===== config.mk =====
export PLATFORM = asap7
export DESIGN_NAME = bcd_rr_arbiter
export DESIGN_NICKNAME = d
export VERILOG_FILES = /design/src/rtl/bcd_arb_pkg.sv /design/src/rtl/bcd_rr_arbiter_pick.sv /design/src/rtl/bcd_rr_arbiter.sv
export SDC_FILE = /design/constraint.sdc
export NUM_CORES = 1
export LEC_CHECK = 0
export BUFFER_PORTS_ARGS = -buffer_cell BUFx2_ASAP7_75t_R
export CAP_MARGIN = 20
export CORE_ASPECT_RATIO = 1.2
export CORE_MARGIN = 1.2
export CORE_UTILIZATION = 60
export CORNER = WC
export CTS_CLUSTER_SIZE = 25
export DETAILED_ROUTE_END_ITERATION = 8
export GPL_TIMING_DRIVEN = 0
export MAX_ROUTING_LAYER = M5
export PLACE_DENSITY = 0.83
export SLEW_MARGIN = 10
export SYNTH_ARGS = -nofsm -noshare
export SYNTH_HDL_FRONTEND = slang
export SYNTH_HIERARCHICAL = 1
export SYNTH_MINIMUM_KEEP_SIZE = 0
export SYNTH_SLANG_ARGS = --single-unit

===== constraint.sdc =====
# times in ps, capacitances in fF
create_clock -name clk -period 1371 [get_ports clk]
set_input_delay 274.2 -clock clk [delete_from_list [all_inputs] [get_ports clk]]
set_output_delay 274.2 -clock clk [all_outputs]
set_load 5 [all_outputs]

===== src/rtl/bcd_arb_pkg.sv =====
// Shared types, constants and the BCD-to-one-hot decode for the BCD round-robin arbiter.
package bcd_arb_pkg;

    localparam int unsigned NUM_REQ = 10;
    localparam int unsigned CODE_W  = 4;
    localparam logic [NUM_REQ-1:0] ONEHOT_NONE = '0;

    typedef enum logic [1:0] {
        IDLE,
        GRANT,
        GAP
    } arb_state_t;

    // MSB-first decode: code k drives bit (9-k); codes above 9 decode to nothing.
    function automatic logic [NUM_REQ-1:0] code_to_onehot(input logic [CODE_W-1:0] code);
        logic [NUM_REQ-1:0] oh;
        oh = ONEHOT_NONE;
        if (code <= CODE_W'(NUM_REQ - 1)) begin
            oh = {1'b1, {(NUM_REQ-1){1'b0}}} >> code;
        end
        return oh;
    endfunction

endpackage


===== src/rtl/bcd_rr_arbiter_pick.sv =====
// Combinational rotating-priority picker: first set request at or after last+1, wrapping 9->0.
module rr_pick10
    import bcd_arb_pkg::*;
(
    input  logic [NUM_REQ-1:0] req,
    input  logic [CODE_W-1:0]  last,
    output logic               found,
    output logic [CODE_W-1:0]  idx
);

    logic [CODE_W:0] base;
    logic [CODE_W:0] cand;

    // Scan the ten positions in rotation order and keep the first hit.
    always_comb begin
        found = 1'b0;
        idx   = '0;
        cand  = '0;
        // An out-of-range pointer is treated as 9 so requester 0 is scanned first.
        base  = (last > CODE_W'(NUM_REQ - 1)) ? (CODE_W+1)'(NUM_REQ - 1) : {1'b0, last};
        for (int unsigned k = 0; k < NUM_REQ; k++) begin
            cand = base + (CODE_W+1)'(1) + (CODE_W+1)'(k);
            if (cand >= (CODE_W+1)'(NUM_REQ)) begin
                cand = cand - (CODE_W+1)'(NUM_REQ);
            end
            if (!found && req[cand[CODE_W-1:0]]) begin
                found = 1'b1;
                idx   = cand[CODE_W-1:0];
            end
        end
    end

endmodule


===== src/rtl/bcd_rr_arbiter.sv =====
// Round-robin arbiter for ten requesters sharing one one-hot select resource.
// Grants are held until release or MAX_HOLD cycles, followed by a one-cycle gap.
module bcd_rr_arbiter
    import bcd_arb_pkg::*;
#(
    parameter int unsigned MAX_HOLD = 15,
    parameter int unsigned HOLD_W   = 4
) (
    input  logic                clk,
    input  logic                rst_n,
    input  logic                en,
    input  logic [NUM_REQ-1:0]  req,
    output logic                grant_valid,
    output logic [CODE_W-1:0]   grant_code,
    output logic [NUM_REQ-1:0]  grant_onehot,
    output logic                timeout
);

    arb_state_t          state_q, state_d;
    logic [HOLD_W-1:0]   hold_q, hold_d;
    logic [CODE_W-1:0]   last_q, last_d;
    logic                valid_q, valid_d;
    logic [CODE_W-1:0]   code_q, code_d;
    logic [NUM_REQ-1:0]  onehot_q, onehot_d;
    logic                timeout_q, timeout_d;

    logic                pick_found;
    logic [CODE_W-1:0]   pick_idx;

    rr_pick10 u_pick (
        .req   (req),
        .last  (last_q),
        .found (pick_found),
        .idx   (pick_idx)
    );

    // Next-state and next-output logic; all outputs are registered copies of these.
    always_comb begin
        state_d   = state_q;
        hold_d    = hold_q;
        last_d    = last_q;
        valid_d   = valid_q;
        code_d    = code_q;
        onehot_d  = onehot_q;
        timeout_d = 1'b0;
        unique case (state_q)
            IDLE: begin
                if (en && pick_found) begin
                    state_d  = GRANT;
                    hold_d   = HOLD_W'(1);
                    last_d   = pick_idx;
                    valid_d  = 1'b1;
                    code_d   = pick_idx;
                    onehot_d = code_to_onehot(pick_idx);
                end
            end
            GRANT: begin
                // Voluntary release wins over timeout when both happen in the same cycle.
                if (!req[code_q] || (hold_q == HOLD_W'(MAX_HOLD))) begin
                    state_d   = GAP;
                    hold_d    = '0;
                    valid_d   = 1'b0;
                    code_d    = '0;
                    onehot_d  = ONEHOT_NONE;
                    timeout_d = req[code_q];
                end else begin
                    hold_d = hold_q + HOLD_W'(1);
                end
            end
            GAP: begin
                state_d = IDLE;
            end
            default: begin
                state_d  = IDLE;
                hold_d   = '0;
                valid_d  = 1'b0;
                code_d   = '0;
                onehot_d = ONEHOT_NONE;
            end
        endcase
    end

    // State, counter, pointer and output registers with asynchronous clear.
    always_ff @(posedge clk or negedge rst_n) begin
        if (!rst_n) begin
            state_q   <= IDLE;
            hold_q    <= '0;
            last_q    <= CODE_W'(NUM_REQ - 1);
            valid_q   <= 1'b0;
            code_q    <= '0;
            onehot_q  <= ONEHOT_NONE;
            timeout_q <= 1'b0;
        end else begin
            state_q   <= state_d;
            hold_q    <= hold_d;
            last_q    <= last_d;
            valid_q   <= valid_d;
            code_q    <= code_d;
            onehot_q  <= onehot_d;
            timeout_q <= timeout_d;
        end
    end

    assign grant_valid  = valid_q;
    assign grant_code   = code_q;
    assign grant_onehot = onehot_q;
    assign timeout      = timeout_q;

endmodule


# Yosys cells after proc, flatten, opt, wreduce, memory -nomap -nowiden
# Index checks and enable logic that the tools add are counted.
totals:
  in_bits: 13
  out_inout_bits: 16
  regBits: 26
op_classes:
  bitwise_logic: 1
  reduce_logical: 26
  magnitude_cmp: 23
  shift: 1
  eq_ne: 5
  addsub: 21
  muxes: 71
ops:
  columns: ["cell", "count"]
  rows:
  - ["2-to-1 mux 4 bit", 25]
  - ["less-than comparator 4 x 5 -> 1 bit (second input constant)", 11]
  - [">= comparator 5 x 4 -> 1 bit (second input constant)", 10]
  - ["binary-select mux 1 bit (select 4 bit)", 11]
  - ["subtractor 4 bit (second input constant)", 10]
  - ["2-to-1 mux 10 bit", 3]
  - ["case mux 10 bit (3 select lines)", 1]
  - ["2-to-1 mux 1 bit", 25]
  - ["case mux 4 bit (3 select lines)", 2]
  - ["adder 5 x 3 -> 5 bit (second input constant)", 4]
  - ["adder 5 x 2 -> 5 bit (second input constant)", 2]
  - ["adder 5 x 4 -> 5 bit (second input constant)", 2]
  - ["logical AND 1 bit", 10]
  - ["zero test 1 bit", 10]
  - [">> shifter 10 x 4 -> 10 bit (first input constant)", 1]
  - ["AND reduction 2 bit", 3]
  - ["adder 4 x 1 -> 5 bit (second input constant)", 1]
  - ["adder 5 x 1 -> 5 bit (second input constant)", 1]
  - ["adder 4 x 1 -> 4 bit (second input constant)", 1]
  - ["== test 4 bit (second input constant)", 1]
  - ["greater-than comparator 4 bit (second input constant)", 1]
  - ["<= comparator 4 bit (second input constant)", 1]
  - ["2-to-1 mux 2 bit", 2]
  - ["inequality test 2 bit (second input constant)", 2]
  - ["other kinds (8)", 8]

# Longest topological paths before layout
# Gate-level depths: netlist of run 1.
depth:
  depth_word: 39
  mapped_depth: 21
  ltp_nobuf: 14

# Cells and area by module
# Netlist of run 1, hierarchy kept.
modules_own_cells:
  columns: ["module", "area_per_inst_um2", "seq_area_each_um2", "cells_per_inst", "instances"]
  rows:
  - ["rr_pick10", 30.137, 0.000, 293, 1]
  - ["bcd_rr_arbiter", 21.185, 9.856, 154, 1]

# Least setup slack after synthesis of run 1
# Ideal clock, no wire load.
synth_timing:
  path_type: "input to register"
  startpoint: "in req[3]"
  endpoint: "reg onehot_q[5] (netlist: grant_onehot[5])"
  path_buffers: 5
  path_slack_ps: 480.7
  required_ps: 1333.9
  stages: 18
  arrival_ps: 853.1
  path_cell_list: "BUFx2 > AND2x2 > AO21x1 > AO21x1 > NAND2x1 > OA211x2 > BUFx6f > AND4x2 > BUFx6f > NAND2x1 > OR3x1 > NAND3x1 > AO32x1 > AO21x1 > BUFx6f > BUFx12f > AOI21x1 > AOI21x1"
synth_between:
  elab_cells_between_ends: 71
  classes_between: "order compare: 1; eq/ne: 2; shift: 1; mux: 45; reduce/logical: 22"
synth_lines:
  columns: ["item", "line_no", "text"]
  rows:
  - ["start: declaration", "bcd_rr_arbiter.sv:12", "input logic [NUM_REQ-1:0] req,"]
  - ["binary-select mux 1 bit (select 4 bit)", "bcd_rr_arbiter_pick.sv:26", "if (!found && req[cand[CODE_W-1:0]]) begin"]
  - ["2-to-1 mux 1 bit (implied by the code)", "bcd_rr_arbiter_pick.sv:26", null]
  - ["2-to-1 mux 1 bit", "bcd_rr_arbiter_pick.sv:26", null]
  - ["zero test 1 bit", "bcd_rr_arbiter_pick.sv:26", null]
  - ["logical AND 1 bit", "bcd_rr_arbiter_pick.sv:26", null]
  - ["2-to-1 mux 1 bit", "bcd_rr_arbiter_pick.sv:26", null]
  - ["zero test 1 bit", "bcd_rr_arbiter_pick.sv:26", null]
  - ["logical AND 1 bit", "bcd_rr_arbiter_pick.sv:26", null]
  - ["(+18 left out)", null, null]
  - ["2-to-1 mux 1 bit", "bcd_rr_arbiter_pick.sv:26", null]
  - ["zero test 1 bit", "bcd_rr_arbiter_pick.sv:26", null]
  - ["logical AND 1 bit", "bcd_rr_arbiter_pick.sv:26", null]
  - ["2-to-1 mux 1 bit (*)", "bcd_rr_arbiter_pick.sv:26", null]
  - ["named net pick_found", "bcd_rr_arbiter.sv:27", "logic pick_found;"]
  - ["logical AND 1 bit (*)", "bcd_rr_arbiter.sv:48", "if (en && pick_found) begin"]
  - ["inequality test 2 bit (no source line) (*)", null, null]
  - ["AND reduction 3 bit (no source line) (*)", null, null]
  - ["end signal: assignment", "bcd_rr_arbiter.sv:99", "onehot_q <= onehot_d;"]
  - ["end: declaration", "bcd_rr_arbiter.sv:24", "logic [NUM_REQ-1:0] onehot_q, onehot_d;"]
# Mark *: on every way through the listed nets, which the timed path passes. The rest lies on a longest branch. The select of a mux whose other input is x is not followed.
# A chain may end at the register's enable or synchronous reset.

# Worst setup path after layout of run 1
layout_timing:
  startpoint: "reg last_q[3]"
  endpoint: "reg onehot_q[2] (netlist: grant_onehot[2])"
layout_between:
  elab_chain_len: 39
  elab_cells_between_ends: 108
  classes_between: "add/sub: 20; order compare: 12; eq/ne: 1; shift: 1; mux: 54; reduce/logical: 20"
layout_lines:
  columns: ["item", "line_no", "text"]
  rows:
  - ["start: declaration", "bcd_rr_arbiter.sv:21", "logic [CODE_W-1:0] last_q, last_d;"]
  - ["start signal: assignment", "bcd_rr_arbiter.sv:88", "last_q <= CODE_W'(NUM_REQ - 1);"]
  - ["start signal: assignment", "bcd_rr_arbiter.sv:96", "last_q <= last_d;"]
  - ["greater-than comparator 4 bit", "bcd_rr_arbiter_pick.sv:20", "base = (last > CODE_W'(NUM_REQ - 1)) ? (CODE_W+1)'(NUM_REQ - 1) : {1'b0, last};"]
  - ["2-to-1 mux 4 bit (*)", "bcd_rr_arbiter_pick.sv:20", null]
  - ["adder 4 x 1 -> 5 bit (*)", "bcd_rr_arbiter_pick.sv:22", "cand = base + (CODE_W+1)'(1) + (CODE_W+1)'(k);"]
  - ["branches (longest 31 deep; another with adder 5 x 1 -> 5 bit)", null, null]
  - ["2-to-1 mux 4 bit (*)", "bcd_rr_arbiter_pick.sv:26", null]
  - ["named net pick_idx[2]", "bcd_rr_arbiter.sv:28", "logic [CODE_W-1:0] pick_idx;"]
  - [">> shifter 10 x 4 -> 10 bit or <= comparator 4 bit (tied branches)", "bcd_arb_pkg.sv:19, bcd_arb_pkg.sv:18", null]
  - ["2-to-1 mux 10 bit (*)", "bcd_arb_pkg.sv:18", "if (code <= CODE_W'(NUM_REQ - 1)) begin"]
  - ["2-to-1 mux 10 bit (*)", "bcd_rr_arbiter.sv:48", null]
  - ["case mux 10 bit (3 select lines) (*)", "bcd_rr_arbiter.sv:46", "unique case (state_q)"]
# Mark *: on every way through the listed nets, which the timed path passes. The select of a mux whose other input is x is not followed.

==> results.json, run 1 <==
{
  "status": "finished, final reports clean",
  "dieHeight_microns": 12.53,
  "cts.sinks": 26,
  "rsz0062_at_grt": "no",
  "yosysTopAreaCell": "DFFASRHQNx1",
  "synth-seq-cells": 26,
  "cts_root_buf": "BUFx2",
  "register_area_sq_um": 9.856,
  "routed_wirelength_microns": 1264,
  "synth_cell_types": 47,
  "critPathCaptureType": "flop",
  "final_area_sq_um": 56.85,
  "cp.arrival_ps": 944,
  "rows": 36,
  "die-width_microns": 10.84,
  "htreeDepth": 1,
  "worstHoldStart": "grant_onehot[5]$_DFFE_PN0P_",
  "setup_tns_ps": 0,
  "drc_errors": 0,
  "synth-async-reset-ratio": 1.000,
  "wire_per_inst_microns": 2.194,
  "r2r_slack_ps": 476,
  "ys_seq_area_frac": 0.1920,
  "fin_nets": 518,
  "synth_top_area_share": 0.1920,
  "worst_path_most_repeated_cell": "AND4x1",
  "cp_num_buf_inv": 3,
  "drtIter0Drc": 170,
  "avgSynthCellArea_sq_um": 0.1148,
  "hold_violations": 0,
  "period_share": 0.6525,
  "start_kind": "flop",
  "worstMarginPinSlew_ps": 173.9,
  "critPathMaxFanout": 10,
  "syn-cell-area_sq_um": 51.32,
  "drv_slew": 0,
  "clock.fmax_mhz": 1118,
  "synth_cells": 447,
  "place.gp.congestion": 0.6884,
  "grt_pass1_vias": 4166,
  "slowest_delay_ps": 119,
  "worstPathRequired_ps": 1421,
  "clock_skew_ps": 10.51,
  "ctsResizeCount": 0,
  "grt_pass1_wl_microns": 2017,
  "core_sq_um": 81.36,
  "cap_violations": 0,
  "antenna_cells": 0,
  "n_fill_cell": 456,
  "r2r-start": "last_q[3]$_DFFE_PN1P_",
  "hold_buffers": 0,
  "hold_end": "grant_onehot[5]$_DFFE_PN0P_",
  "rr_endpoint": "grant_onehot[2]$_DFFE_PN0P_",
  "path_depth": 15,
  "relSlewSlack": 0.4565,
  "vias_per_cell": 7.865,
  "cts_tree": "built",
  "worstHoldPathCells": 1,
  "critPathKind": "reg2reg",
  "ys.warnings.count": 33,
  "final_util": 0.6987,
  "die_area_sq_um": 135.9,
  "placed_area_sq_um": 56.56,
  "drive_gt1_frac": 0.3671,
  "clk_pin_slew_worst_paths_ps": 71,
  "cts_setup_buffers": 0,
  "cts_buffers": 3,
  "synth.area.top_cells": "DFFASRHQNx1, AO21x1, OA21x2",
  "port_buffers": 28,
  "vias": 4530,
  "grt_overflow_total": 0,
  "hp-class": "reg2reg",
  "worstSkewPairLatency_ps": 77,
  "finalSetupViolCount": 0,
  "path_delay_family": "simple AND/OR/NAND/NOR gates",
  "final_common_cell": "BUFx2",
  "synthFlopType": "DFFASRHQNx1",
  "rr_worst_depth": 15,
  "dpl.hpwl_microns": 1009,
  "cp_slowest_cell": "DFFASRHQNx1",
  "areaGrowthSynthToFinish_pct": 10.77,
  "track_usage": 0.1468,
  "multi_input_area_sq_um": 36.20,
  "clk_path_buf_depth": 2,
  "ioPinCount": 29,
  "layout_common_cells": "BUFx2, AO21x1, INVx1, AND2x2, OA21x2",
  "ant_nets": 0,
  "dr.pass1.iters": 4,
  "fin_crit_ps": 894.6,
  "path_cells": "INVx1 > BUFx6f > BUFx2 > NOR2x1 > NAND2x1 > AND4x1 > AO32x1 > OAI21x1 > AOI21x1 > AND4x2 > AO222x2 > AO21x1 > AND4x1 > AND3x1 > OA21x2",
  "grt_max_degree": 27,
  "initial_core_util": 0.6308
}
-- routing by layer --
| layer | global-route usage | wire length, microns | vias up |
|---|---|---|---|
| M6 | - | 0 | 0 |
| M1 | - | - | 1707 |
| M2 | 0.2238 | 399 | 2388 |
| M4 | 0.007213 | 109 | 48 |
| M5 | 0.03011 | 47 | 0 |
| M3 | 0.2764 | 708 | 387 |
| M7 | - | 0 | - |
-- sequential cells by signal (all words and copies together), names as in the netlist --
register / flops
grant_onehot: 10
grant_code: 4
hold_q: 4
last_q: 4
state_q: 2
grant_valid: 1
timeout: 1
-- synthesized netlist by cell type, types with 2 or more instances --
library cell / n
AO21x1: 48
AND2x2: 38
INVx1: 38
OA21x2: 36
NAND2x1: 35
AND3x1: 32
DFFASRHQNx1: 26
OR3x1: 23
BUFx2: 19
NOR2x1: 16
AND4x1: 14
OAI21x1: 14
AOI21x1: 10
OA211x2: 10
BUFx6f: 8
AO221x1: 5
AO22x2: 5
AO32x1: 5
OR2x2: 5
OR4x1: 5
OAI22x1: 4
AND5x1: 3
AO222x2: 3
AO22x1: 3
AO31x2: 3
AOI22x1: 3
BUFx3: 3
BUFx4f: 3
NOR3x1: 3
OA22x2: 3
OA31x2: 3
AND4x2: 2
AO211x2: 2
AOI221x1: 2
OR5x1: 2
XNOR2x2: 2
-- layout make-up --
cell class / count / share of cell area
buffer: 34 / 0.06027
tap: 72 / 0.03693
multi-input combinational: 346 / 0.6368
sequential: 26 / 0.1734
clock buffer: 3 / 0.003847
tie: 26 / 0.02001
inverter: 40 / 0.03155
timing repair buffer: 28 / 0.03591
clock inverter: 1 / 0.001282
-- cell families (layout without fill, tap and decap cells) --
| logic type | count (synthesis) | in the layout | synth area share |
|---|---|---|---|
| and+or+nand+nor | 180 | 180 | 0.3230 |
| xor gates and xnor gates | 3 | 3 | 0.009375 |
| buffers and inverters | 74 | 106 | 0.1017 |
| other | 1 | 26 | 0.0008523 |
| AOI/OAI and AO/OA | 163 | 163 | 0.3730 |
| DFF | 26 | 26 | 0.1920 |
-- per-stage QoR --
stage,hold WS [ps],setup slack (ps),instances
after floorplan,80.60,480.7,472
after global placement,83.84,408.7,572
after detailed placement,84.34,408.1,572
after CTS,81.78,493.3,576
after global routing,86.17,453.5,576
final,80.73,476.4,576
-- worst max-delay path by stage --
stage	end	slack (ps)	start
finish	grant_onehot[2]$_DFFE_PN0P_	476	last_q[3]$_DFFE_PN1P_
global route	grant_onehot[2]$_DFFE_PN0P_	454	last_q[3]$_DFFE_PN1P_
CTS	grant_onehot[0]$_DFFE_PN0P_	493	req[6]
detailed placement	grant_onehot[8]$_DFFE_PN0P_	408	req[6]
global placement	grant_onehot[8]$_DFFE_PN0P_	409	req[6]
floorplan	grant_onehot[5]$_DFFE_PN0P_	481	req[3]
Power of run 1 is left out: the tool's default activity adds up to more than one toggle a clock period on the data nets, which glitch-free logic cannot reach.
==> run 2: changes to the inputs <==
==> constraint.sdc (replaced) <==
# times in ps, capacitances in fF
create_clock -name clk -period 910 [get_ports clk]
set_input_delay 182 -clock clk [delete_from_list [all_inputs] [get_ports clk]]
set_output_delay 182 -clock clk [all_outputs]
set_load 5 [all_outputs]
==> run 2 against run 1 <==
Compared with the run above:
- register-to-register slack worse by 440 ps
- sequential share of layout area is 0.058 points lower
- non-clock buffer count unchanged
- design area rose by 0.33%
- flip-flop and latch count stayed put
- clock-buffer cell count is the same
- final cell count stayed put
- critical path type unchanged
==> results.json, run 2 (synthesis gave the netlist of run 1 again) <==
{
  "place.gp.congestion": 0.6884,
  "layout_common_cells": "BUFx2, AO21x1, INVx1, AND2x2, OA21x2",
  "grt_overflow_total": 0,
  "grt_max_degree": 27,
  "core_sq_um": 81.36,
  "clock_skew_ps": 10.56,
  "grt_pass1_wl_microns": 2017,
  "drtIter0Drc": 156,
  "clk_path_buf_depth": 2,
  "worstPathRequired_ps": 960,
  "ant_nets": 0,
  "vias": 4549,
  "clock.fmax_mhz": 1144,
  "cp.arrival_ps": 924,
  "dp_slack_ps": 39.33,
  "rsz0062_at_grt": "no",
  "cts.sinks": 26,
  "hold_buffers": 0,
  "critPathCaptureType": "flop",
  "vias_per_cell": 7.898,
  "r2r_slack_ps": 36,
  "setup_tns_ps": 0,
  "final_util": 0.7011,
  "worstSkewPairLatency_ps": 77,
  "clk_pin_slew_worst_paths_ps": 71,
  "cts_root_buf": "BUFx2",
  "hold_violations": 0,
  "antenna_cells": 0,
  "cts_tree": "built",
  "critPathKind": "reg2reg",
  "relSlewSlack": 0.4564,
  "die-width_microns": 10.84,
  "htreeDepth": 1,
  "grt_pass1_vias": 4166,
  "port_buffers": 28,
  "fin_nets": 518,
  "hp-class": "reg2reg",
  "largest_register_ffs": 10,
  "final_common_cell": "BUFx2",
  "fin_crit_ps": 874.1,
  "critPathMaxFanout": 10,
  "finalSetupViolCount": 0,
  "cts_buffers": 3,
  "cap_violations": 0,
  "rows": 36,
  "drive_gt1_frac": 0.3710,
  "dpl.hpwl_microns": 1009,
  "track_usage": 0.1468,
  "dr.pass1.iters": 4,
  "setup_slack_ps": 35.93,
  "die_area_sq_um": 135.9,
  "status": "finished, final reports clean",
  "drv_slew": 0,
  "areaGrowthSynthToFinish_pct": 11.14,
  "period_share": 0.9605,
  "dieHeight_microns": 12.53,
  "start_kind": "flop",
  "worstMarginPinSlew_ps": 174.0,
  "drc_errors": 0,
  "ioPinCount": 29,
  "wire_per_inst_microns": 2.198,
  "routed_wirelength_microns": 1266,
  "initial_core_util": 0.6308
}
run 2: cell count changes in the layout (fill, tap and decap cells not counted):
cell and delta:
NOR2x1 -1, NOR2x2 +1, NOR3x2 +1, NOR3x1 -1
run 2: layout make-up:
type / instances / area, sq um
plain buffers: 34 / 3.426
clock buffers: 3 / 0.2187
clock inverters: 1 / 0.07290
fillers: 454 / 24.32
inverters: 40 / 1.793
multi-input cells: 346 / 36.39
flip-flops and latches: 26 / 9.856
well taps: 72 / 2.100
tie cells: 26 / 1.137
repair buffers: 28 / 2.041
run 2: metal layers:
metal	GRT usage	vias up	wire length, microns
M1	-	1706	-
M7	-	-	0
M3	0.2764	388	704
M4	0.007213	53	117
M5	0.03011	0	50
M6	-	0	0
M2	0.2238	2402	393
run 2: critical path, cell delays in order (launching register included):
cell and delay, ps:
DFFASRHQNx1 101, INVx1 53, BUFx4f 59, BUFx4f 46, NOR2x2 33, NAND2x1 52
AND4x1 66, AO32x1 46, OAI21x1 29, AOI21x1 53, AND4x2 75, AO222x2 44
AO21x1 38, AND4x1 70, AND3x1 43, OA21x2 31
run 2: per-stage QoR:
step                      instance area [sq um]  std cells  hold WS [ps]
after floorplan                           52.42        472         80.60
after global placement                    56.56        572         83.84
after detailed placement                  56.56        572         84.34
after CTS                                 56.85        576         81.78
after global routing                      57.04        576         86.17
final                                     57.04        576         80.73
run 2: path summary, 6_finish.rpt:
check / startpoint / to / cells past startpoint
max: last_q[2]$_DFFE_PN0P_ / grant_onehot[2]$_DFFE_PN0P_ / 15
max reg2reg: last_q[2]$_DFFE_PN0P_ / grant_onehot[2]$_DFFE_PN0P_ / 15
min reg2reg: grant_onehot[5]$_DFFE_PN0P_ / grant_onehot[5]$_DFFE_PN0P_ / 1
max in group asynchronous: rst_n / last_q[3]$_DFFE_PN1P_ / 1
min in group asynchronous: rst_n / grant_onehot[6]$_DFFE_PN0P_ / 1
min: grant_onehot[5]$_DFFE_PN0P_ / grant_onehot[5]$_DFFE_PN0P_ / 1
run 2: repair_timing:
item | CTS | global route
endpoints found under the setup margin | 0 | 5
setup buffers | 0 | 0
resized for setup | 0 | 2
hold endpoints to repair | 0 | 0
Power of run 2 is left out for the same reason.
==> run 3: changes to the inputs <==
--- a/config.mk
+++ b/config.mk
@@ -14,7 +14,6 @@
 export CTS_CLUSTER_SIZE = 25
 export DETAILED_ROUTE_END_ITERATION = 8
 export GPL_TIMING_DRIVEN = 0
-export MAX_ROUTING_LAYER = M5
 export PLACE_DENSITY = 0.83
 export SLEW_MARGIN = 10
 export SYNTH_ARGS = -nofsm -noshare
==> run 3 against run 2 <==
Compared with the run above:
- die area did not move
- critical path depth rose by 2
- largest cell class unchanged
- first-iteration DRC count fell by 16%
- via count rose by 1.6%
==> results.json, run 3 (synthesis gave the netlist of run 1 again) <==
{
  "critPathMaxFanout": 10,
  "drive_gt1_frac": 0.3690,
  "clock.fmax_mhz": 1137,
  "multi_input_area_sq_um": 36.26,
  "rows": 36,
  "clk_path_buf_depth": 2,
  "worst_path_most_repeated_cell": "BUFx6f",
  "hold_buffers": 0,
  "drv_slew": 0,
  "grt_overflow_total": 0,
  "die_area_sq_um": 135.9,
  "critPathKind": "reg2reg",
  "place.gp.congestion": 0.6314,
  "fin_nets": 518,
  "rsz0062_at_grt": "no",
  "hold_violations": 0,
  "track_usage": 0.1125,
  "initial_core_util": 0.6308,
  "cp_slowest_cell": "DFFASRHQNx1",
  "setup_tns_ps": 0,
  "areaGrowthSynthToFinish_pct": 10.88,
  "dr.pass1.iters": 4,
  "slowest_delay_ps": 115,
  "vias": 4621,
  "finalSetupViolCount": 0,
  "core_sq_um": 81.36,
  "path_delay_family": "simple AND/OR/NAND/NOR gates",
  "routed_wirelength_microns": 1268,
  "clock_skew_ps": 10.56,
  "wire_per_inst_microns": 2.201,
  "cts_buffers": 3,
  "placed_area_sq_um": 56.56,
  "dpl.hpwl_microns": 1009,
  "fin_crit_ps": 879.8,
  "ioPinCount": 29,
  "cap_violations": 0,
  "layout_common_cells": "BUFx2, AO21x1, INVx1, AND2x2, OA21x2",
  "final_util": 0.6995,
  "worstPathRequired_ps": 959,
  "register_area_sq_um": 9.856,
  "ant_nets": 0,
  "cp.arrival_ps": 929,
  "drc_errors": 0,
  "final_area_sq_um": 56.91,
  "grt_pass1_vias": 4169,
  "vias_per_cell": 8.023,
  "worstSkewPairLatency_ps": 77,
  "grt_max_degree": 27,
  "die-width_microns": 10.84,
  "period_share": 0.9668,
  "clk_pin_slew_worst_paths_ps": 71,
  "hp-class": "reg2reg",
  "port_buffers": 28,
  "grt_pass1_wl_microns": 2010,
  "cts_tree": "built",
  "n_fill_cell": 455,
  "cp_num_buf_inv": 5,
  "largest_register_ffs": 10,
  "dieHeight_microns": 12.53,
  "cts_root_buf": "BUFx2",
  "worstMarginPinSlew_ps": 170.9,
  "critPathCaptureType": "flop",
  "relSlewSlack": 0.4659,
  "htreeDepth": 1,
  "status": "finished, final reports clean",
  "drtIter0Drc": 131,
  "cts.sinks": 26,
  "final_common_cell": "BUFx2",
  "start_kind": "flop",
  "antenna_cells": 0,
  "path_cells": "INVx1 > BUFx4f > NOR3x1 > NAND2x2 > AND2x2 > OAI21x1 > OAI22x1 > AND4x2 > BUFx6f > NAND2x1 > OR3x1 > NAND3x1 > AO32x1 > AO21x1 > BUFx6f > BUFx6f > OA21x2"
}
## run 3: worst paths after layout
kind	start	endpoint	slack, ps	cells after the start
setup / recovery	last_q[1]$_DFFE_PN0P_	grant_onehot[2]$_DFFE_PN0P_	30	17
min in group asynchronous	rst_n	grant_onehot[7]$_DFFE_PN0P_	120	1
hold reg to reg	grant_onehot[5]$_DFFE_PN0P_	grant_onehot[5]$_DFFE_PN0P_	81	1
max in group asynchronous	rst_n	last_q[0]$_DFFE_PN1P_	704	1
setup reg to reg	last_q[1]$_DFFE_PN0P_	grant_onehot[2]$_DFFE_PN0P_	30	17
hold / removal	grant_onehot[5]$_DFFE_PN0P_	grant_onehot[5]$_DFFE_PN0P_	81	1
## run 3: routing by layer
metal / share of wire / global-route usage / routed length, microns / vias up
M3: 0.55 / 0.2757 / 692 / 403
M2: 0.31 / 0.2210 / 391 / 2446
M1: - / - / - / 1707
M5: 0.047 / 0.03167 / 60 / 0
M7: 0 / 0 / 0 / -
M4: 0.098 / 0.008944 / 124 / 65
M6: 0 / 0 / 0 / 0
## run 3: cell type report
cell class | instances | share of cell area
Clock buffer | 3 | 0.003843
Sequential cell | 26 | 0.1732
Inverter | 40 | 0.03151
Clock inverter | 1 | 0.001281
Multi-Input combinational cell | 346 | 0.6372
Timing Repair Buffer | 28 | 0.03587
Tie cell | 26 | 0.01998
Tap cell | 72 | 0.03689
Buffer | 34 | 0.06021
## run 3: stage by stage
step | instances | hold WS [ps] | setup slack (ps)
4_1_cts | 576 | 81.77 | 34.31
6_report | 576 | 80.74 | 30.23
5_1_grt | 576 | 86.09 | 1.083
3_3_place_gp | 572 | 83.83 | 39.99
3_5_place_dp | 572 | 84.33 | 39.42
2_1_floorplan | 472 | 80.60 | 111.9
## run 3: repair_timing
action / CTS / global route
hold endpoints to repair: 0 / 0
gates resized for setup: 0 / 1
endpoints found under the setup margin: 0 / 5
setup buffers: 0 / 0
Power of run 3 is left out for the same reason.
